===== config.mk =====
export PLATFORM = asap7
export DESIGN_NAME = add_acc_pipe
export DESIGN_NICKNAME = d
export VERILOG_FILES = /design/src/rtl/add_acc_pipe.sv
export SDC_FILE = /design/constraint.sdc
export NUM_CORES = 1
export LEC_CHECK = 0
export BUFFER_PORTS_ARGS = -buffer_cell BUFx2_ASAP7_75t_R
export CORE_ASPECT_RATIO = 0.75
export CORE_UTILIZATION = 30
export CORNER = TC
export CTS_BUF_LIST = BUFx4_ASAP7_75t_R BUFx8_ASAP7_75t_R BUFx16f_ASAP7_75t_R
export DETAILED_ROUTE_END_ITERATION = 16
export MAX_ROUTING_LAYER = M5
export SETUP_SLACK_MARGIN = 2.0
export SLEW_MARGIN = 20
export SYNTH_ARGS = -nofsm -noshare
export SYNTH_HDL_FRONTEND = slang
export SYNTH_SLANG_ARGS = --single-unit

===== constraint.sdc =====
# times in ps, capacitances in fF
create_clock -name clk -period 560 [get_ports clk]
set_input_delay 56 -clock clk [delete_from_list [all_inputs] [get_ports clk]]
set_output_delay 56 -clock clk [all_outputs]
set_load 2 [all_outputs]

===== src/rtl/add_acc_pipe.sv =====
`timescale 1ns/1ps
// add_acc_pipe: two-stage adder/accumulator with valid/ready on both sides.
// Stage 1 captures operands and mode; stage 2 computes and holds the result.
//
// Handshake: a beat moves across an interface on a rising edge where both
// valid and ready are high. A valid beat is never withdrawn or changed until
// it is taken; ready may depend combinationally on the downstream ready.
module add_acc_pipe #(
  parameter int WIDTH     = 8,
  parameter int ACC_WIDTH = 16,
  parameter int SIGNED    = 0
) (
  input  logic                 clk,
  input  logic                 rst,
  input  logic                 in_valid,
  output logic                 in_ready,
  input  logic [WIDTH-1:0]     in_a,
  input  logic [WIDTH-1:0]     in_b,
  input  logic [1:0]           in_mode,
  input  logic                 acc_clr,
  output logic                 out_valid,
  input  logic                 out_ready,
  output logic [ACC_WIDTH-1:0] out_sum,
  output logic                 out_ovf
);

  // Two guard bits above the accumulator hold any acc + a + b exactly.
  localparam int XW = ACC_WIDTH + 2;

  if (ACC_WIDTH < WIDTH + 1) begin : g_bad_width
    $error("add_acc_pipe: ACC_WIDTH must be at least WIDTH+1");
  end

  logic                 s1_valid_q, s1_valid_d;
  logic [WIDTH-1:0]     s1_a_q, s1_a_d;
  logic [WIDTH-1:0]     s1_b_q, s1_b_d;
  logic [1:0]           s1_mode_q, s1_mode_d;
  logic                 out_valid_q, out_valid_d;
  logic [ACC_WIDTH-1:0] out_sum_q, out_sum_d;
  logic                 out_ovf_q, out_ovf_d;
  logic [ACC_WIDTH-1:0] acc_q, acc_d;

  logic                 accept, adv2;
  logic                 sgn_a, sgn_b;
  logic [XW-1:0]        ext_a, ext_b, ext_acc, add_x, acc_x;
  logic [ACC_WIDTH-1:0] acc_base;
  logic [ACC_WIDTH-1:0] add_wrap, add_sat, add_max, add_min;
  logic [ACC_WIDTH-1:0] acc_wrap, acc_sat, acc_max, acc_min;
  logic                 add_fits, acc_fits;
  logic [ACC_WIDTH-1:0] res_sum;
  logic                 res_ovf;

  // Stage 2 advances when it is empty or its result is being taken.
  assign adv2      = s1_valid_q && (!out_valid_q || out_ready);
  // Held low during reset so nothing is taken while the pipe is cleared.
  assign in_ready  = !rst && (!s1_valid_q || adv2);
  assign accept    = in_valid && in_ready;
  assign out_valid = out_valid_q;
  assign out_sum   = out_sum_q;
  assign out_ovf   = out_ovf_q;

  // Arithmetic on the stage-1 beat: wide exact sums, then wrap or clamp.
  always_comb begin
    sgn_a    = (SIGNED != 0) && s1_a_q[WIDTH-1];
    sgn_b    = (SIGNED != 0) && s1_b_q[WIDTH-1];
    ext_a    = {{(XW-WIDTH){sgn_a}}, s1_a_q};
    ext_b    = {{(XW-WIDTH){sgn_b}}, s1_b_q};
    // A clear on the same edge as an accumulate takes effect first.
    acc_base = acc_clr ? '0 : acc_q;
    ext_acc  = {{2{(SIGNED != 0) && acc_base[ACC_WIDTH-1]}}, acc_base};
    add_x    = ext_a + ext_b;
    acc_x    = ext_acc + add_x;
    add_wrap = {{(ACC_WIDTH-WIDTH){(SIGNED != 0) && add_x[WIDTH-1]}}, add_x[WIDTH-1:0]};
    acc_wrap = acc_x[ACC_WIDTH-1:0];
    if (SIGNED != 0) begin
      // Fits in N signed bits iff every bit from N-1 upward is a sign copy.
      add_fits = (add_x[XW-1:WIDTH-1] == '0) || (add_x[XW-1:WIDTH-1] == '1);
      acc_fits = (acc_x[XW-1:ACC_WIDTH-1] == '0) || (acc_x[XW-1:ACC_WIDTH-1] == '1);
      add_max  = {{(ACC_WIDTH-WIDTH+1){1'b0}}, {(WIDTH-1){1'b1}}};
      add_min  = {{(ACC_WIDTH-WIDTH+1){1'b1}}, {(WIDTH-1){1'b0}}};
      acc_max  = {1'b0, {(ACC_WIDTH-1){1'b1}}};
      acc_min  = {1'b1, {(ACC_WIDTH-1){1'b0}}};
    end else begin
      add_fits = (add_x[XW-1:WIDTH] == '0);
      acc_fits = (acc_x[XW-1:ACC_WIDTH] == '0);
      add_max  = {{(ACC_WIDTH-WIDTH){1'b0}}, {WIDTH{1'b1}}};
      add_min  = '0;
      acc_max  = '1;
      acc_min  = '0;
    end
    // The top guard bit is the sign of the exact sum and picks the rail.
    add_sat = add_fits ? add_wrap : (add_x[XW-1] ? add_min : add_max);
    acc_sat = acc_fits ? acc_wrap : (acc_x[XW-1] ? acc_min : acc_max);
    res_sum = add_wrap;
    res_ovf = !add_fits;
    case (s1_mode_q)
      2'b00: begin res_sum = add_wrap; res_ovf = !add_fits; end
      2'b01: begin res_sum = add_sat;  res_ovf = !add_fits; end
      2'b10: begin res_sum = acc_wrap; res_ovf = !acc_fits; end
      2'b11: begin res_sum = acc_sat;  res_ovf = !acc_fits; end
      default: begin res_sum = add_wrap; res_ovf = !add_fits; end
    endcase
  end

  // Next-state for both pipeline stages and the accumulator.
  always_comb begin
    s1_valid_d  = s1_valid_q;
    s1_a_d      = s1_a_q;
    s1_b_d      = s1_b_q;
    s1_mode_d   = s1_mode_q;
    out_valid_d = out_valid_q;
    out_sum_d   = out_sum_q;
    out_ovf_d   = out_ovf_q;
    acc_d       = acc_q;
    if (accept) begin
      s1_valid_d = 1'b1;
      s1_a_d     = in_a;
      s1_b_d     = in_b;
      s1_mode_d  = in_mode;
    end else if (adv2) begin
      s1_valid_d = 1'b0;
    end
    if (adv2) begin
      out_valid_d = 1'b1;
      out_sum_d   = res_sum;
      out_ovf_d   = res_ovf;
    end else if (out_ready) begin
      out_valid_d = 1'b0;
    end
    if (acc_clr) begin
      acc_d = '0;
    end
    if (adv2 && s1_mode_q[1]) begin
      acc_d = res_sum;
    end
  end

  // State registers; reset empties the pipe and zeroes the accumulator.
  always_ff @(posedge clk or posedge rst) begin
    if (rst) begin
      s1_valid_q  <= 1'b0;
      s1_a_q      <= '0;
      s1_b_q      <= '0;
      s1_mode_q   <= 2'b00;
      out_valid_q <= 1'b0;
      out_sum_q   <= '0;
      out_ovf_q   <= 1'b0;
      acc_q       <= '0;
    end else begin
      s1_valid_q  <= s1_valid_d;
      s1_a_q      <= s1_a_d;
      s1_b_q      <= s1_b_d;
      s1_mode_q   <= s1_mode_d;
      out_valid_q <= out_valid_d;
      out_sum_q   <= out_sum_d;
      out_ovf_q   <= out_ovf_d;
      acc_q       <= acc_d;
    end
  end

endmodule


===== asap7_excerpts/config.mk =====
# Some lines of asap7/config.mk
# A value set with ?= is a default, which the design's own settings replace.
export DONT_USE_CELLS          = *x1p*_ASAP7* *xp*_ASAP7*
export DONT_USE_CELLS          += SDF* ICG*
export PLACE_DENSITY ?= 0.60
export MIN_ROUTING_LAYER       ?= M2
export MIN_CLK_ROUTING_LAYER   ?= M4
export MAX_ROUTING_LAYER       ?= M7

===== asap7_excerpts/tech.lef =====
# Some lines of asap7/lef/asap7_tech_1x_201209.lef
LAYER M2
  TYPE ROUTING ;
  DIRECTION HORIZONTAL ;
  WIDTH 0.018 ;
  PITCH 0.045 0.036 ;
END M2
LAYER M3
  TYPE ROUTING ;
  DIRECTION VERTICAL ;
  PITCH 0.036 ;
  WIDTH 0.018 ;
END M3
LAYER M4
  TYPE ROUTING ;
  DIRECTION HORIZONTAL ;
  PITCH 0.048 ;
  WIDTH 0.024 ;
END M4
LAYER M5
  TYPE ROUTING ;
  DIRECTION VERTICAL ;
  PITCH 0.048 ;
  WIDTH 0.024 ;
END M5
LAYER M6
  TYPE ROUTING ;
  DIRECTION HORIZONTAL ;
  PITCH 0.064 ;
  WIDTH 0.032 ;
END M6
LAYER M7
  TYPE ROUTING ;
  DIRECTION VERTICAL ;
  PITCH 0.064 ;
  WIDTH 0.032 ;
  TYPE ROUTING ;
  DIRECTION VERTICAL ;
END M7
# Some lines of asap7/lef/asap7sc7p5t_28_R_1x_220121a.lef
SITE asap7sc7p5t
  CLASS CORE ;
  SIZE 0.054 BY 0.270 ;
END asap7sc7p5t

===== asap7_excerpts/setRC.tcl =====
# Some lines of asap7/setRC.tcl
# kohm/um and fF/um, for estimates until the routed wires are extracted.
set_layer_rc -layer M2 -resistance 4.62311E-02 -capacitance 1.84542E-01
set_layer_rc -layer M3 -resistance 3.63251E-02 -capacitance 1.53955E-01
set_layer_rc -layer M4 -resistance 2.03083E-02 -capacitance 1.89434E-01
set_layer_rc -layer M5 -resistance 1.93005E-02 -capacitance 1.71593E-01
set_layer_rc -layer M6 -resistance 1.18619E-02 -capacitance 1.76146E-01
set_layer_rc -layer M7 -resistance 1.25311E-02 -capacitance 1.47030E-01
set_wire_rc -signal -resistance 3.23151E-02 -capacitance 1.73323E-01
set_wire_rc -clock -resistance 5.13971E-02 -capacitance 1.44549E-01

===== asap7_excerpts/cells.lib =====
/* Excerpt of the cell library that the flow read, with its values unchanged. It holds, for a
   selection of cell families, the type with the most instances after synthesis (run 1). It also
   covers part of the worst setup path after synthesis (run 1). Delay tables are given for some arcs
   of that path, cut to the rows and columns near its slews and loads. Of an arc's conditions, only
   those that set its delay on the path are kept. The other tables are samples, cut to their first
   index points. Units and nominal conditions, the same in each file, are given once. Everything
   else is left out. */
/* asap7/lib/NLDM/asap7sc7p5t_AO_RVT_TT_nldm_211120.lib.gz */
library (asap7sc7p5t_AO_RVT_TT_nldm_211120) {
  delay_model : table_lookup;
  capacitive_load_unit (1,ff);
  leakage_power_unit : "1pW";
  time_unit : "1ps";
  voltage_unit : "1V";
  nom_temperature : 25;
  nom_voltage : 0.7;
  operating_conditions (PVT_0P7V_25C) {
    process : 1;
    temperature : 25;
    voltage : 0.7;
  }
  lu_table_template (delay_template_7x7_x1) {
    variable_1 : input_net_transition;
    variable_2 : total_output_net_capacitance;
  }
  cell (AO211x2_ASAP7_75t_R) {
    area : 0.23328;
    pin (Y) {
      direction : output;
      function : "(A1 * A2) + (B) + (C)";
      timing () {
        related_pin : "A2";
        timing_sense : positive_unate;
        timing_type : combinational;
        cell_rise (delay_template_7x7_x1) {
          index_1 ("10, 20");
          index_2 ("1.44, 2.88, 5.76");
          values ( \
            "27.8398, 31.7463, 38.4008", \
            "30.0779, 33.9826, 40.6225" \
          );
        }
      }
    }
    pin (A1) {
      direction : input;
      capacitance : 0.904652;
    }
    pin (A2) {
      direction : input;
      capacitance : 0.85239;
    }
    pin (B) {
      direction : input;
      capacitance : 0.820134;
    }
    pin (C) {
      direction : input;
      capacitance : 0.859869;
    }
  }
  cell (AO21x1_ASAP7_75t_R) {
    area : 0.08748;
    leakage_power () {
      value : 121.333;
    }
    pin (Y) {
      direction : output;
      function : "(A1 * A2) + (B)";
    }
    pin (A1) {
      direction : input;
      capacitance : 0.556025;
    }
    pin (A2) {
      direction : input;
      capacitance : 0.57002;
    }
    pin (B) {
      direction : input;
      capacitance : 0.570737;
    }
  }
}
/* asap7/lib/NLDM/asap7sc7p5t_INVBUF_RVT_TT_nldm_220122.lib.gz */
library (asap7sc7p5t_INVBUF_RVT_TT_nldm_211120) {
  lu_table_template (delay_template_7x7_x1) {
    variable_1 : input_net_transition;
    variable_2 : total_output_net_capacitance;
  }
  cell (BUFx2_ASAP7_75t_R) {
    area : 0.0729;
    pin (Y) {
      direction : output;
      function : "A";
      timing () {
        related_pin : "A";
        timing_sense : positive_unate;
        timing_type : combinational;
        cell_fall (delay_template_7x7_x1) {
          index_1 ("5, 10, 20, 40, 80");
          index_2 ("2.88, 5.76, 11.52");
          values ( \
            "21.5177, 26.7805, 36.4587", \
            "23.2247, 28.4881, 38.1668", \
            "26.8191, 32.0155, 41.7962", \
            "33.4216, 38.7057, 48.4234", \
            "42.5447, 48.1008, 57.9234" \
          );
        }
      }
    }
    pin (A) {
      direction : input;
      capacitance : 0.534279;
    }
  }
  cell (INVx1_ASAP7_75t_R) {
    area : 0.04374;
    leakage_power () {
      value : 51.1588;
    }
    pin (Y) {
      direction : output;
      function : "!A";
    }
    pin (A) {
      direction : input;
      capacitance : 0.619928;
    }
  }
}
/* asap7/lib/NLDM/asap7sc7p5t_OA_RVT_TT_nldm_211120.lib.gz */
library (asap7sc7p5t_OA_RVT_TT_nldm_211120) {
  lu_table_template (delay_template_7x7_x1) {
    variable_1 : input_net_transition;
    variable_2 : total_output_net_capacitance;
  }
  power_lut_template (power_template_7x7_x1) {
    variable_1 : input_transition_time;
    variable_2 : total_output_net_capacitance;
  }
  cell (OA211x2_ASAP7_75t_R) {
    area : 0.11664;
    pin (Y) {
      direction : output;
      function : "(A1 * B * C) + (A2 * B * C)";
      timing () {
        related_pin : "C";
        timing_sense : positive_unate;
        timing_type : combinational;
        when : "(A1 * A2 * B)";
        cell_fall (delay_template_7x7_x1) {
          index_1 ("20, 40");
          index_2 ("1.44, 2.88");
          values ( \
            "42.104, 46.1781", \
            "49.774, 53.8421" \
          );
        }
      }
    }
    pin (A1) {
      direction : input;
      capacitance : 0.488092;
    }
    pin (A2) {
      direction : input;
      capacitance : 0.516908;
    }
    pin (B) {
      direction : input;
      capacitance : 0.393812;
    }
    pin (C) {
      direction : input;
      capacitance : 0.404454;
    }
  }
  cell (OA21x2_ASAP7_75t_R) {
    area : 0.10206;
    leakage_power () {
      value : 177.822;
    }
    pin (Y) {
      direction : output;
      function : "(A1 * B) + (A2 * B)";
      internal_power () {
        related_pin : "B";
        when : "(!A1 * A2)";
        rise_power (power_template_7x7_x1) {
          index_1 ("5, 10");
          index_2 ("1.44, 2.88");
          values ( \
            "0.171632, 0.179926", \
            "0.167973, 0.176017" \
          );
        }
      }
    }
    pin (A1) {
      direction : input;
      capacitance : 0.554684;
    }
    pin (A2) {
      direction : input;
      capacitance : 0.584891;
    }
    pin (B) {
      direction : input;
      capacitance : 0.572654;
    }
  }
}
/* asap7/lib/NLDM/asap7sc7p5t_SEQ_RVT_TT_nldm_220123.lib */
library (asap7sc7p5t_SEQ_RVT_TT_nldm_220123) {
  power_lut_template (passive_power_template_7x1) {
    variable_1 : input_transition_time;
  }
  cell (DFFASRHQNx1_ASAP7_75t_R) {
    area : 0.37908;
    leakage_power () {
      value : 288.555;
    }
    pin (QN) {
      direction : output;
      function : "IQN";
    }
    pin (CLK) {
      direction : input;
      capacitance : 0.462899;
      internal_power () {
        when : "(!D * !RESETN * !SETN * !QN)";
        rise_power (passive_power_template_7x1) {
          index_1 ("5, 10, 20");
          values ( \
            "0.267014, 0.264108, 0.259228" \
          );
        }
      }
    }
    pin (D) {
      direction : input;
      capacitance : 0.561679;
    }
    pin (RESETN) {
      direction : input;
      capacitance : 0.73979;
    }
    pin (SETN) {
      direction : input;
      capacitance : 1.07945;
    }
    ff (IQN,IQNN) {
      clear : "!SETN";
      clocked_on : "CLK";
      next_state : "!D";
      preset : "!RESETN";
    }
  }
}
/* asap7/lib/NLDM/asap7sc7p5t_SIMPLE_RVT_TT_nldm_211120.lib.gz */
library (asap7sc7p5t_SIMPLE_RVT_TT_nldm_211120) {
  lu_table_template (delay_template_7x7_x1) {
    variable_1 : input_net_transition;
    variable_2 : total_output_net_capacitance;
  }
  cell (AND4x2_ASAP7_75t_R) {
    area : 0.11664;
    pin (Y) {
      direction : output;
      function : "(A * B * C * D)";
      timing () {
        related_pin : "A";
        timing_sense : positive_unate;
        timing_type : combinational;
        cell_rise (delay_template_7x7_x1) {
          index_1 ("10, 20");
          index_2 ("1.44, 2.88, 5.76");
          values ( \
            "33.7858, 38.5448, 46.2172", \
            "36.3414, 41.0881, 48.7521" \
          );
        }
      }
    }
    pin (A) {
      direction : input;
      capacitance : 0.594102;
    }
    pin (B) {
      direction : input;
      capacitance : 0.551155;
    }
    pin (C) {
      direction : input;
      capacitance : 0.548683;
    }
    pin (D) {
      direction : input;
      capacitance : 0.565816;
    }
  }
  cell (FAx1_ASAP7_75t_R) {
    area : 0.20412;
    pin (CON) {
      direction : output;
      function : "(!A * !B) + (!A * !CI) + (!B * !CI)";
      timing () {
        related_pin : "CI";
        timing_sense : negative_unate;
        timing_type : combinational;
        when : "(!A * B)";
        cell_rise (delay_template_7x7_x1) {
          index_1 ("5, 10, 20, 40, 80");
          index_2 ("0.72, 1.44, 2.88");
          values ( \
            "18.5292, 24.3588, 35.7799", \
            "20.0723, 25.8776, 37.3081", \
            "23.0903, 28.9828, 40.3977", \
            "29.4827, 35.5839, 47.0042", \
            "38.4409, 46.6601, 60.2238" \
          );
        }
      }
    }
    pin (SN) {
      direction : output;
      function : "(A * B * !CI) + (A * !B * CI) + (!A * B * CI) + (!A * !B * !CI)";
    }
    pin (A) {
      direction : input;
      capacitance : 1.82696;
    }
    pin (B) {
      direction : input;
      capacitance : 1.99671;
    }
    pin (CI) {
      direction : input;
      capacitance : 1.49446;
    }
  }
  cell (NAND2x1_ASAP7_75t_R) {
    area : 0.08748;
    leakage_power () {
      value : 91.2355;
    }
    pin (Y) {
      direction : output;
      function : "(!A) + (!B)";
    }
    pin (A) {
      direction : input;
      capacitance : 0.990183;
    }
    pin (B) {
      direction : input;
      capacitance : 0.990331;
    }
  }
  cell (NOR2x2_ASAP7_75t_R) {
    area : 0.1458;
    pin (Y) {
      direction : output;
      function : "(!A * !B)";
      timing () {
        related_pin : "A";
        timing_sense : negative_unate;
        timing_type : combinational;
        cell_fall (delay_template_7x7_x1) {
          index_1 ("10, 20, 40, 80");
          index_2 ("5.76, 11.52");
          values ( \
            "17.7242, 27.2258", \
            "21.2654, 30.7164", \
            "27.9938, 37.7915", \
            "37.7358, 50.7992" \
          );
        }
      }
    }
    pin (A) {
      direction : input;
      capacitance : 1.93079;
    }
    pin (B) {
      direction : input;
      capacitance : 2.05083;
    }
  }
  cell (OR3x1_ASAP7_75t_R) {
    area : 0.08748;
    pin (Y) {
      direction : output;
      function : "(A) + (B) + (C)";
      timing () {
        related_pin : "B";
        timing_sense : positive_unate;
        timing_type : combinational;
        cell_fall (delay_template_7x7_x1) {
          index_1 ("20, 40, 80");
          index_2 ("0.72, 1.44");
          values ( \
            "30.9661, 34.5532", \
            "35.4464, 39.0772", \
            "42.1911, 46.0072" \
          );
        }
      }
    }
    pin (A) {
      direction : input;
      capacitance : 0.591509;
    }
    pin (B) {
      direction : input;
      capacitance : 0.553062;
    }
    pin (C) {
      direction : input;
      capacitance : 0.553348;
    }
  }
}

======== After elaboration in Yosys (flattened, before gate mapping) ========
Index checks and enable logic that the tools add are counted.
word-level totals
  bits in registers ....................... 53
  input bits .............................. 23
  output and inout port bits .............. 19
operators by class
  add/subtract/negate cells ............... 2
  equal/unequal tests ..................... 3
  muxes and demuxes ....................... 12
  reduce and logical (&&, ||, !) cells .... 18
operator list
  kind                  count
  $mux W16              4
  $pmux W16 S4          1
  $add A16 B9 Y17       1
  $mux W8               2
  $logic_not A10 Y1     1
  $add A8 B8 Y9         1
  $logic_not A1 Y1      5
  $eq A2 B2 Y1 const B  2
  $logic_and A1 B1 Y1   4
  $logic_not A2 Y1      2
  $mux W1               4
  $reduce_bool A2 Y1    2
  $reduce_or A2 Y1      2
  $eq A2 B1 Y1 const B  1
  $logic_or A1 B1 Y1    2
  $pmux W1 S2           1

======== Logic depth before layout (Yosys ltp) ========
Gate-level depths: netlist (run 1).
  word-level depth ........................ 7
  gate-level depth with buffers ........... 18

======== Worst setup path before layout (run 1) ========
No wires, ideal clock.
  path type ............................... input-to-reg
  start ................................... in acc_clr
  end ..................................... reg acc_q[7]
  data arrival time ....................... 574.7 ps
  required time ........................... 531.6 ps
  path slack .............................. -43.1 ps
  stages .................................. 17
  cell sequence ........................... BUFx2 -> BUFx2 -> BUFx2 -> OR3x1 -> BUFx2 -> FAx1 -> INVx1 -> FAx1 -> INVx1 -> FAx1 -> OA31x2 -> OA31x2 -> AO211x2 -> AND4x2 -> NOR2x2 -> OA211x2 -> AOI22x1
on the way
  word-level cells in the longest chain between the ends .. 6
ends and longest elaborated chain
  item                    line  source
  start: declaration      20    input logic acc_clr,
  $mux W16 *              n/a
  $add A16 B9 Y17         72    acc_x = ext_acc + add_x;
  $logic_not A2 Y1        85    acc_fits = (acc_x[XW-1:ACC_WIDTH] == '0);
  $mux W16                93    acc_sat = acc_fits ? acc_wrap : (acc_x[XW-1] ? acc_min : acc_max);
  $pmux W16 S4            96    case (s1_mode_q)
  $mux W16 *              133   if (adv2 && s1_mode_q[1]) begin
  named net acc_d[7]      41    logic [ACC_WIDTH-1:0] acc_q, acc_d;
  end signal: assignment  148   acc_q <= '0;
  end signal: assignment  157   acc_q <= acc_d;
  end: declaration        41
The timed path passes the listed nets; every way through them passes the cells marked *.
A chain may end at the register's enable or synchronous reset.

======== Final worst setup path (run 1) ========
  start ................................... reg s1_a_q[0]
  end ..................................... reg out_sum_q[6] (netlist: out_sum[6])
on the way
  word-level cells in the longest chain between the ends .. 5
  elaborated cells between the ends (all ways) .. 7
  classes of those cells .................. 2 x add/sub; 3 x mux; 2 x reduce/logical
ends and longest elaborated chain
  item                      line  source
  start: declaration        35    logic [WIDTH-1:0] s1_a_q, s1_a_d;
  start signal: assignment  142   s1_a_q <= '0;
  start signal: assignment  151   s1_a_q <= s1_a_d;
  $add A8 B8 Y9 *           71    add_x = ext_a + ext_b;
  $add A16 B9 Y17           72
  $logic_not A2 Y1          85
  $mux W16                  93
  $pmux W16 S4 *            96
  end signal: assignment    155   out_sum_q <= out_sum_d;
  end: declaration          39    logic [ACC_WIDTH-1:0] out_sum_q, out_sum_d;
Every way passes the cells marked *; elsewhere a longest branch is shown, timed or not.

======== Use of the excerpt's cells after synthesis (run 1) ========
instances and area
  cell type                      count  area of all instances (um^2)
  DFFASRHQNx1                    53     20.091
  INVx1                          35     1.531
  NAND2x1                        32     2.799
  OA21x2                         31     3.164
  AO21x1                         24     2.100
  BUFx2                          20     1.458
  OR3x1                          18     1.575
  OA211x2                        8      0.933
  FAx1                           4      0.816
  AND4x2                         2      0.233
  AO211x2                        1      0.233
  NOR2x2                         1      0.146
  types not in the excerpt (33)  189    24.086
  all cells                      418    59.166

======== Worst setup path after synthesis (run 1), arc by arc ========
No wires, ideal clock.
start of the path
  path type ............................... input-to-reg
  input arrival ........................... 56.0 ps
arcs
  cell type  pins       edge in and out  input transition (ps)  load capacitance (fF)  arc delay (ps)
  BUFx2      A to Y     fall to fall     0.0                    5.71                   25.0
  BUFx2      A to Y     fall to fall     23.5                   6.76                   34.9
  BUFx2      A to Y     fall to fall     27.1                   7.10                   36.7
  OR3x1      B to Y     fall to fall     28.3                   0.53                   31.9
  BUFx2      A to Y     fall to fall     11.4                   2.98                   23.9
  FAx1       CI to CON  fall to rise     14.7                   0.62                   20.7
  INVx1      A to Y     rise to fall     45.4                   2.09                   21.9
  FAx1       CI to CON  fall to rise     24.4                   1.61                   31.8
  INVx1      A to Y     rise to fall     49.3                   1.96                   21.9
  FAx1       CI to CON  fall to rise     24.4                   2.51                   38.9
  OA31x2     A1 to Y    rise to rise     63.8                   0.50                   42.1
  OA31x2     B1 to Y    rise to rise     10.6                   0.84                   27.7
  AO211x2    A2 to Y    rise to rise     11.1                   2.66                   31.4
  AND4x2     A to Y     rise to rise     18.6                   3.54                   42.5
  NOR2x2     A to Y     rise to fall     26.4                   6.58                   24.8
  OA211x2    C to Y     fall to fall     30.3                   1.96                   47.5
  AOI22x1    B1 to Y    fall to rise     17.4                   0.56                   15.3
end of the path
  data arrival time ....................... 574.7 ps
  required time ........................... 531.6 ps
  path slack .............................. -43.1 ps

==> summary.md, run 1 <==
| Metric | Value |
|---|---|
| Count leader, synth | DFFASRHQNx1 |
| Largest family of logic cells by synthesized area | compound AO/OA/AOI/OAI gates |
| Area of placed instances | 65.76 um^2 |
| Ys Warns | 1 |
| Crit path kind | register to register |
| Die area | 257.9 um^2 |
| Worst-margin pin slew | 200.0 ps |
| Hold_buf cts | 0 |
| Grt total ovfl | 0 |
| PwrDens | 6465 nW/um^2 |
| CTS clk-pin slew, worst paths | 30 ps |
| Worst path slowest cell | DFFASRHQNx1 |
| Slowest cell delay on critical path | 66 ps |
| Fmax | 1814 MHz |
| Synthesized area | 59.17 um^2 |
| Worst Reg-to-Reg Cells | 17 |
| Core area | 191.8 um^2 |
| Starting Density | 30.85% |
| Synth-to-Final Area Change | 15.72% |
| R2R Path End | out_sum[6] |
| Rows | 44 |
| Worst min path class | primary input to asynchronous set/reset pin |
| Final WS setup | 8.623 ps |
| Post-synthesis register bit count | 53 |
| Initial DRC count | 126 |
| Max_cap viols | 0 |
| Fin util | 35.69% |
| Share of cells above drive strength 1 | 38.58% |
| IO buf count | 41 |
| Post-synthesis compound-gate area fraction | 26.69% |
| Total negative slack | 0 ps |
| Reg2reg setup slack | 9 ps |
| Via Count | 4,269 |
| Via density | 7.010 |
| First-pass GRT wire length | 1.965 mm |
| Die height | 14.16 um |
| M3 routed WL | 565 um |
| WL M4 | 87 um |
| Post-layout min period | 551.4 ps |
| Peak supply drop | 0.001645 V |
| HPWL after detailed placement | 920.4 um |
| WP data required | 605 ps |
| Total Wirelength | 1.226 mm |
| CTS tree | done |
| Initial DRT Pass Iterations | 4 |
| Clk_skew | 4.611 ps |
| Worst Setup End Kind | register |
| Final Wtd Congestion | 0.6680 |
| DRC | 0 |
| Adder-cell share of the synthesized area | 2.711% |
| Worst path arrival time | 597 ps |
| Synth top area share | 33.96% |
| Root Buffer | BUFx4 |
| WL/cell | 2.013 um |
| Critical Path Start Type | register |
| Post-place setup slack | -32.27 ps |
| Status | finished clean |
| GRT Total Usage | 7.699% |
| Final nets | 547 |
| Period utilization | 98.46% |
| Final Hold Vio Count | 0 |
| Die width | 18.22 um |
| FF-to-FF Start | s1_a_q[0] |
| M2 Wirelength | 544 um |
| Slew headroom | 37.49% |
| Largest area contributor in the netlist | DFFASRHQNx1 |
| Sequential share of the synthesized area | 33.96% |
| CTS Sinks | 53 |
| Number of buffers created by CTS | 5 |
| Synth area leaders | DFFASRHQNx1 34%, OA21x2 5.3%, NAND2x1 4.7%, XNOR2x2 3.8%, AO21x1 3.5% |
| Worst-path maximum fanout | 4 |
| Top FF cell, synth | DFFASRHQNx1 |
| Mean post-synth cell area | 0.1415 um^2 |
| XOR/XNOR share of the synthesized area | 7.738% |
| Final Cell Area | 68.47 um^2 |
| Synth unique cells | 45 |
| Antenna viol nets, final | 0 |
| Worst-skew pair later-pin latency | 62 ps |
| Synth top cells by count | 53 x DFFASRHQNx1, 35 x INVx1, 32 x NAND2x1 |
| LEAKAGE | 0.04993 uW |
| Htree depth | 2 |
| Post-synthesis cell count | 418 |
| # setup viols final | 0 |
| Fillers | 921 |
| Asr flop ratio synth | 100.0% |
| Ant diodes | 0 |
| Post-synthesis simple-gate area fraction | 21.96% |
| Largest net degree at the start of global routing | 55 |
| RSZ-0062 raised after global routing | true |
| CP startpoint | s1_a_q[0] |
| IO Pins | 42 |
| Vias in the first global route | 3,997 |
| Slew Viols, Final | 0 |
| Cells along the critical path | BUFx3 > XNOR2x2 > OR3x1 > FAx1 > INVx1 > FAx1 > INVx1 > FAx1 > BUFx3 > OA211x2 > OR3x1 > AO211x2 > AND4x2 > NOR2x2 > BUFx3 > NAND3x1 > AO22x1 |
| Longest Clk Path Bufs | 2 |
cell families after synthesis:
family	after synthesis
compound gates	126
xor+xnor	28
fa+ha+maj	10
buf+inv	64
flops	53
other cells	1
simple gates	136
through the flow:
| stage | hold WS, ps | total power, uW | instances |
|---|---|---|---|
| floorplan | 55.08 | 342.0 | 470 |
| detailed placement | 58.25 | 377.5 | 584 |
| global route | 4.571 | 461.0 | 609 |
| finish | 5.907 | 442.7 | 609 |
| CTS | 11.57 | 439.1 | 601 |
| global placement | 57.71 | 375.9 | 584 |
per-layer routing:
metal	GRT usage (%)	part of all wire (%)
M7	-	0
M6	-	0
M5	1.257	2.3
M4	1.430	7.1
M3	10.77	46
M2	15.51	44
worst max-delay path: cells and delay by family, from the launching register on:
kind,cells,cell delay [ps]
AOI/OAI and AO/OA,3,79
xor gates and xnor gates,1,36
adders and majority gates,3,98
buffers and inverters,5,121
DFF,1,66
and+or+nand+nor,5,135
registers in the layout, indices dropped and copies added, names as in the netlist:
signal      count
s1_a_q          8
s1_valid_q      1
acc_q          16
out_valid       1
s1_mode_q       2
out_ovf         1
s1_b_q          8
out_sum        16
cells in the final DEF (no fill, tap or decap), types with 10 or more instances in the layout:
master       netlist  final
NOR2x1            17     17
INVx1             35     33
BUFx3              4     29
AND2x2            12     11
BUFx2             20     41
AND4x1            10     10
AOI21x1           11     11
XNOR2x2           14     14
OR2x2             16     15
TIEHIx1            1     53
OA21x2            31     31
AO21x1            24     24
NAND2x1           32     32
OR3x1             18     18
DFFASRHQNx1       53     53
layout make-up:
type	count	area (um^2)	area share (%)
Multi-Input combinational cell	300	35.14	51.32
Sequential cell	53	20.09	29.34
Timing Repair Buffer	72	6.080	8.880
Tap cell	88	2.566	3.748
Tie cell	53	2.318	3.386
Inverter	35	1.560	2.279
Clock buffer	5	0.5103	0.7453
Clock inverter	3	0.2041	0.2981
how the worst max path moves through the flow:
stage	endpoint	slack, ps	cells past startpoint
final	out_sum[6]	9	17
after global routing	out_sum[6]	-9	17
after CTS	out_sum[5]	2	17
after detailed placement	out_sum[14]	-32	14
after global placement	out_sum[14]	-24	14
after floorplan	acc_q[7]	-23	14
what timing repair did:
action                                 4_1_cts  5_1_grt
setup endpoints to repair                   32       29
gates resized for setup                      1        3
endpoints found under the hold margin        0        0
pin swaps                                    4       14
setup buffers                                9        6
power by group:
group	total, uW	switching (uW)	internal, uW
Clock	55.6	37.5	18.1
Sequential	140	22.1	118
Combinational	247	124	122
Total	443	184	259
Power figures use the tool's default switching activity.
==> run 2: changes to the inputs <==
--- a/config.mk
+++ b/config.mk
@@ -6,12 +6,15 @@
 export NUM_CORES = 1
 export LEC_CHECK = 0
 export BUFFER_PORTS_ARGS = -buffer_cell BUFx2_ASAP7_75t_R
+export CELL_PAD_IN_SITES_DETAIL_PLACEMENT = 0
+export CELL_PAD_IN_SITES_GLOBAL_PLACEMENT = 1
 export CORE_ASPECT_RATIO = 0.75
 export CORE_UTILIZATION = 30
 export CORNER = TC
 export CTS_BUF_LIST = BUFx4_ASAP7_75t_R BUFx8_ASAP7_75t_R BUFx16f_ASAP7_75t_R
 export DETAILED_ROUTE_END_ITERATION = 16
 export MAX_ROUTING_LAYER = M5
+export PLACE_DENSITY = 0.57
 export SETUP_SLACK_MARGIN = 2.0
 export SLEW_MARGIN = 20
 export SYNTH_ARGS = -nofsm -noshare
==> run 2 against run 1 <==
Effect of this change: final area is 1.1% lower; largest cell class unchanged; flip-flop and latch count is the same; maximum frequency fell by 0.15%; critical endpoint is now acc_q[7]; clock power increased by 4.3%; sequential share of layout area rose by 0.33 points.
==> summary.md, run 2 (synthesized netlist as in run 1, its figures left out) <==
| Metric | Value |
|---|---|
| Most frequent cells in the layout | 53 x DFFASRHQNx1, 53 x TIEHIx1, 41 x BUFx2, 34 x INVx1, 32 x NAND2x1 |
| Worst path slowest cell | DFFASRHQNx1 |
| Hold Path End | s1_mode_q[1] |
| Ant diodes | 0 |
| Synth-to-Final Area Change | 14.44% |
| Via Count | 4,196 |
| FF-to-FF Start | s1_b_q[0] |
| CTS tree | done |
| Hold_sp | in_mode[1] |
| Clk_skew | 5.463 ps |
| Worst path arrival time | 593 ps |
| Rows | 44 |
| Slowest cell delay on critical path | 66 ps |
| Max_cap viols | 0 |
| Antenna viol nets, final | 0 |
| DRC | 0 |
| Worst Setup End Kind | register |
| Starting Density | 30.85% |
| Worst-skew pair later-pin latency | 62 ps |
| Worst hold slack | 11.87 ps |
| Die area | 257.9 um^2 |
| Slew headroom | 45.11% |
| M3 routed WL | 577 um |
| Crit path kind | register to register |
| Initial DRT Pass Iterations | 3 |
| Root Buffer | BUFx4 |
| Final nets | 543 |
| WP data required | 601 ps |
| Die height | 14.16 um |
| Post-layout min period | 552.2 ps |
| M2 Wirelength | 625 um |
| Worst-path maximum fanout | 7 |
| Vias in the first global route | 3,880 |
| Core area | 191.8 um^2 |
| Cells along the critical path | BUFx3 > XNOR2x2 > OR3x1 > FAx1 > INVx1 > FAx1 > INVx1 > FAx1 > OA31x2 > OA31x2 > AO211x2 > AND4x2 > NOR2x2 > OA211x2 > AOI22x1 |
| Grt total ovfl | 0 |
| GRT Total Usage | 8.039% |
| Critical Path Start Type | register |
| Longest Clk Path Bufs | 2 |
| Worst Reg-to-Reg Cells | 15 |
| Worst min path class | primary input to register |
| IO buf count | 41 |
| Final Hold Vio Count | 0 |
| Initial DRC count | 138 |
| CTS clk-pin slew, worst paths | 31 ps |
| Final WS setup | 7.817 ps |
| Total Wirelength | 1.285 mm |
| Fillers | 948 |
| Worst-margin pin slew | 175.7 ps |
| Via density | 6.936 |
| Post-place setup slack | -33.34 ps |
| Die width | 18.22 um |
| HPWL after detailed placement | 959.9 um |
| # setup viols final | 0 |
| Number of buffers created by CTS | 5 |
| PwrDens | 6517 nW/um^2 |
| CTS Sinks | 53 |
| FF/Latch Area | 20.09 um^2 |
| IO Pins | 42 |
| Area of the multi-input gates | 35.11 um^2 |
| WL M4 | 57 um |
| WL/cell | 2.124 um |
| R2R Path End | acc_q[7] |
| Crit path top cell by count | FAx1 |
| Share of cells above drive strength 1 | 37.52% |
| Fin cells | 605 |
| First-pass GRT wire length | 1.993 mm |
| Period utilization | 98.60% |
| Htree depth | 2 |
| LEAKAGE | 0.04853 uW |
| Status | finished clean |
| Largest net degree at the start of global routing | 54 |
| Fin util | 35.30% |
| RSZ-0062 raised after global routing | true |
| Slew Viols, Final | 0 |
| Fmax | 1811 MHz |
| WHS Path Cells | 2 |
| Post-Place Cells | 586 |
| Final Wtd Congestion | 0.6212 |
| Peak supply drop | 0.001763 V |
| Reg2reg setup slack | 8 ps |
run 2: worst max path at each step:
stage | cells after the start | endpoint | from | slack [ps]
3_5_place_dp | 14 | out_sum[14] | s1_b_q[1] | -33
4_1_cts | 16 | acc_q[7] | s1_b_q[0] | 2
5_1_grt | 16 | acc_q[7] | s1_b_q[0] | -8
2_1_floorplan | 14 | acc_q[7] | s1_b_q[0] | -23
3_3_place_gp | 14 | out_sum[14] | s1_a_q[0] | -25
6_report | 15 | acc_q[7] | s1_b_q[0] | 8
run 2: power by group:
part	internal [uW]	switching [uW]	leakage, uW	total [uW]
Clock	20.4	37.6	0.000819	58.0
Sequential	118	21.5	0.00892	140
Combinational	119	125	0.0388	244
run 2: cell type report:
cell class              instances  area share (%)
multi-input cells             300           51.85
flip-flops and latches         53           29.67
repair buffers                 68           7.903
well taps                      88           3.790
tie cells                      53           3.424
inverters                      35           2.283
clock buffers                   6          0.9044
clock inverters                 2          0.1723
run 2: metrics by stage:
stage / area, um^2 / TNS (ps) / total power, uW
6_report: 67.71 / 0 / 441.3
5_1_grt: 67.71 / -30.38 / 459.7
4_1_cts: 67.36 / 0 / 441.8
3_5_place_dp: 65.93 / -681.1 / 380.0
3_3_place_gp: 65.93 / -460.1 / 379.6
2_1_floorplan: 61.59 / -299.9 / 342.0
run 2: critical path: cells and delay by family (launching register included):
family,cells,cell delay [ps]
adder cells (fa/ha/maj),3,91
XOR/XNOR,1,39
flip-flops,1,66
AO/OA/AOI/OAI,5,159
buffers and inverters,3,69
AND/OR/NAND/NOR,3,106
run 2: repair_timing:
| action | in CTS | in global routing |
|---|---|---|
| setup endpoints to repair | 31 | 28 |
| hold buffers | 0 | 0 |
| setup buffers | 7 | 5 |
| pin swaps | 7 | 15 |
| resized for setup | 1 | 0 |
run 2: routing by layer:
metal / track usage, % / vias to the layer above / share of wire [%]
M1: - / 1595 / -
M2: 16.28 / 2434 / 49
M3: 11.12 / 140 / 45
M4: 1.599 / 27 / 4.4
M5: 1.305 / 0 / 1.9
M6: - / 0 / 0
M7: - / - / 0
==> run 3: changes to the inputs <==
--- a/config.mk
+++ b/config.mk
@@ -14,7 +14,7 @@
 export CTS_BUF_LIST = BUFx4_ASAP7_75t_R BUFx8_ASAP7_75t_R BUFx16f_ASAP7_75t_R
 export DETAILED_ROUTE_END_ITERATION = 16
 export MAX_ROUTING_LAYER = M5
-export PLACE_DENSITY = 0.57
+export PLACE_DENSITY_LB_ADDON = 0.1
 export SETUP_SLACK_MARGIN = 2.0
 export SLEW_MARGIN = 20
 export SYNTH_ARGS = -nofsm -noshare
==> run 3 against run 2 <==
Effect of this change: maximum frequency is 0.63% higher; power increased by 0.18%; final cell count down 0.33%; routed wire length up 1.9%; register-to-register slack better by 3 ps; flip-flop and latch count unchanged; critical path type unchanged; sequential share of layout area barely moved; setup slack better by 3.5 ps; final area about the same; non-clock buffer count down 2.
==> summary.md, run 3 (synthesized netlist as in run 1, its figures left out) <==
| Metric | Value |
|---|---|
| Final WS setup | 11.28 ps |
| Reg2reg setup slack | 11 ps |
| Crit path top cell by count | FAx1 |
| Most frequent cells in the layout | 53 x DFFASRHQNx1, 53 x TIEHIx1, 41 x BUFx2, 34 x INVx1, 32 x NAND2x1 |
| Die area | 257.9 um^2 |
| CP startpoint | s1_a_q[0] |
| Fin cells | 603 |
| Number of buffers created by CTS | 5 |
| Ant diodes | 0 |
| HPWL after detailed placement | 969.1 um |
| Peak supply drop | 0.001952 V |
| Slowest cell delay on critical path | 66 ps |
| PwrDens | 6530 nW/um^2 |
| Final Wtd Congestion | 0.5916 |
| Post-layout min period | 548.7 ps |
| Worst-skew pair later-pin latency | 63 ps |
| Core area | 191.8 um^2 |
| IO buf count | 41 |
| Synth-to-Final Area Change | 14.42% |
| # setup viols final | 0 |
| IO Pins | 42 |
| Max_cap viols | 0 |
| Slew Viols, Final | 0 |
| Starting Density | 30.85% |
| Worst min path class | primary input to register |
| FF-to-FF Start | s1_a_q[0] |
| Fillers | 965 |
| Longest Clk Path Bufs | 2 |
| RSZ-0062 raised after global routing | true |
| Antenna viol nets, final | 0 |
| Crit path to | out_sum[7] |
| Worst hold slack | 10.61 ps |
| DRC | 0 |
| Fin util | 35.29% |
| Root Buffer | BUFx4 |
| Post-Place Cells | 586 |
| WL/cell | 2.172 um |
| First-pass GRT wire length | 2.055 mm |
| Cells along the critical path | BUFx3 > XNOR2x2 > OR3x1 > FAx1 > INVx1 > FAx1 > INVx1 > FAx1 > BUFx3 > OA211x2 > OR3x1 > AO211x2 > AND4x2 > NOR2x2 > OA211x2 > OAI22x1 |
| Final nets | 541 |
| Largest net degree at the start of global routing | 54 |
| Status | finished clean |
| Worst path slowest cell | DFFASRHQNx1 |
| Worst-path maximum fanout | 5 |
| R2R Path End | out_sum[7] |
| Via Count | 4,211 |
| Via density | 6.983 |
| Final Hold Vio Count | 0 |
| CTS clk-pin slew, worst paths | 31 ps |
| Rows | 44 |
| Power Total | 442.1 uW |
| Critical Path Start Type | register |
| LEAKAGE | 0.04865 uW |
| Worst-margin pin slew | 235.2 ps |
| Die height | 14.16 um |
| Period utilization | 97.99% |
| Crit path kind | register to register |
| Vias in the first global route | 3,944 |
| Worst path arrival time | 590 ps |
| Worst Reg-to-Reg Cells | 16 |
| CTS tree | done |
| Fmax | 1822 MHz |
| Slew headroom | 26.49% |
| Worst Setup End Kind | register |
| CTS Sinks | 53 |
| Grt total ovfl | 0 |
| WP data required | 601 ps |
| Total Wirelength | 1.310 mm |
| GRT Total Usage | 8.313% |
| Initial DRC count | 99 |
| Share of cells above drive strength 1 | 37.67% |
| Clk_skew | 5.689 ps |
| Initial DRT Pass Iterations | 3 |
| Die width | 18.22 um |
| Post-place setup slack | -41.42 ps |
| Htree depth | 2 |
run 3: cell types whose count changed in the layout (fill, tap and decap cells not counted):
cell,before,now
INVx2,3,1
BUFx6f,0,1
AND3x2,0,2
AND3x1,10,8
BUFx4,6,7
INVx4,0,1
BUFx3,27,24
run 3: worst min-delay path by stage:
stage                     from          to  slack [ps]  depth (start not counted)
floorplan           out_sum[0]  out_sum[0]          55                          1
global placement       out_ovf     out_ovf          57                          1
detailed placement     out_ovf     out_ovf          58                          1
CTS                    in_b[3]   s1_b_q[3]          10                          2
global route           in_b[3]   s1_b_q[3]           7                          2
finish                 in_b[4]   s1_b_q[4]          11                          2
run 3: what timing repair did:
| item | CTS | global route |
|---|---|---|
| setup buffers | 3 | 6 |
| hold buffers | 0 | 0 |
| resized for setup | 1 | 2 |
| setup endpoints to repair | 31 | 30 |
| pin swaps | 3 | 12 |
run 3: area by class of cell:
type	count	area, um^2	area share (%)
inverter	35	1.545	2.283
multi-input combinational	300	35.14	51.91
sequential	53	20.09	29.68
clock buffer	7	0.7144	1.055
clock inverter	1	0.08748	0.1292
tie	53	2.318	3.425
tap	88	2.566	3.791
timing repair buffer	66	5.234	7.732
run 3: worst max-delay path, delay by kind of cell (launching register included):
| kind | cells | cell delay (ps) |
|---|---|---|
| compound gates | 4 | 114 |
| xor+xnor | 1 | 37 |
| fa+ha+maj | 3 | 92 |
| buf+inv | 4 | 98 |
| flops | 1 | 66 |
| simple gates | 4 | 119 |
run 3: layer usage:
| layer | up-vias | routed length [um] | global-route usage, % |
|---|---|---|---|
| M1 | 1591 | - | - |
| M2 | 2428 | 628 | 16.61 |
| M3 | 166 | 586 | 11.70 |
| M4 | 26 | 69 | 1.660 |
| M5 | 0 | 25 | 1.305 |
| M6 | 0 | 0 | - |
| M7 | - | 0 | - |
run 3: metrics by stage:
stage	TNS, ps	area (um^2)
CTS	0	67.08
finish	0	67.69
detailed placement	-926.4	65.93
floorplan	-299.9	61.59
global route	-125.5	67.69
global placement	-775.8	65.93
run 3: power breakdown:
part	internal, uW	switching, uW
Clock	23.5	38.0
Combinational	118	124
Sequential	118	20.9
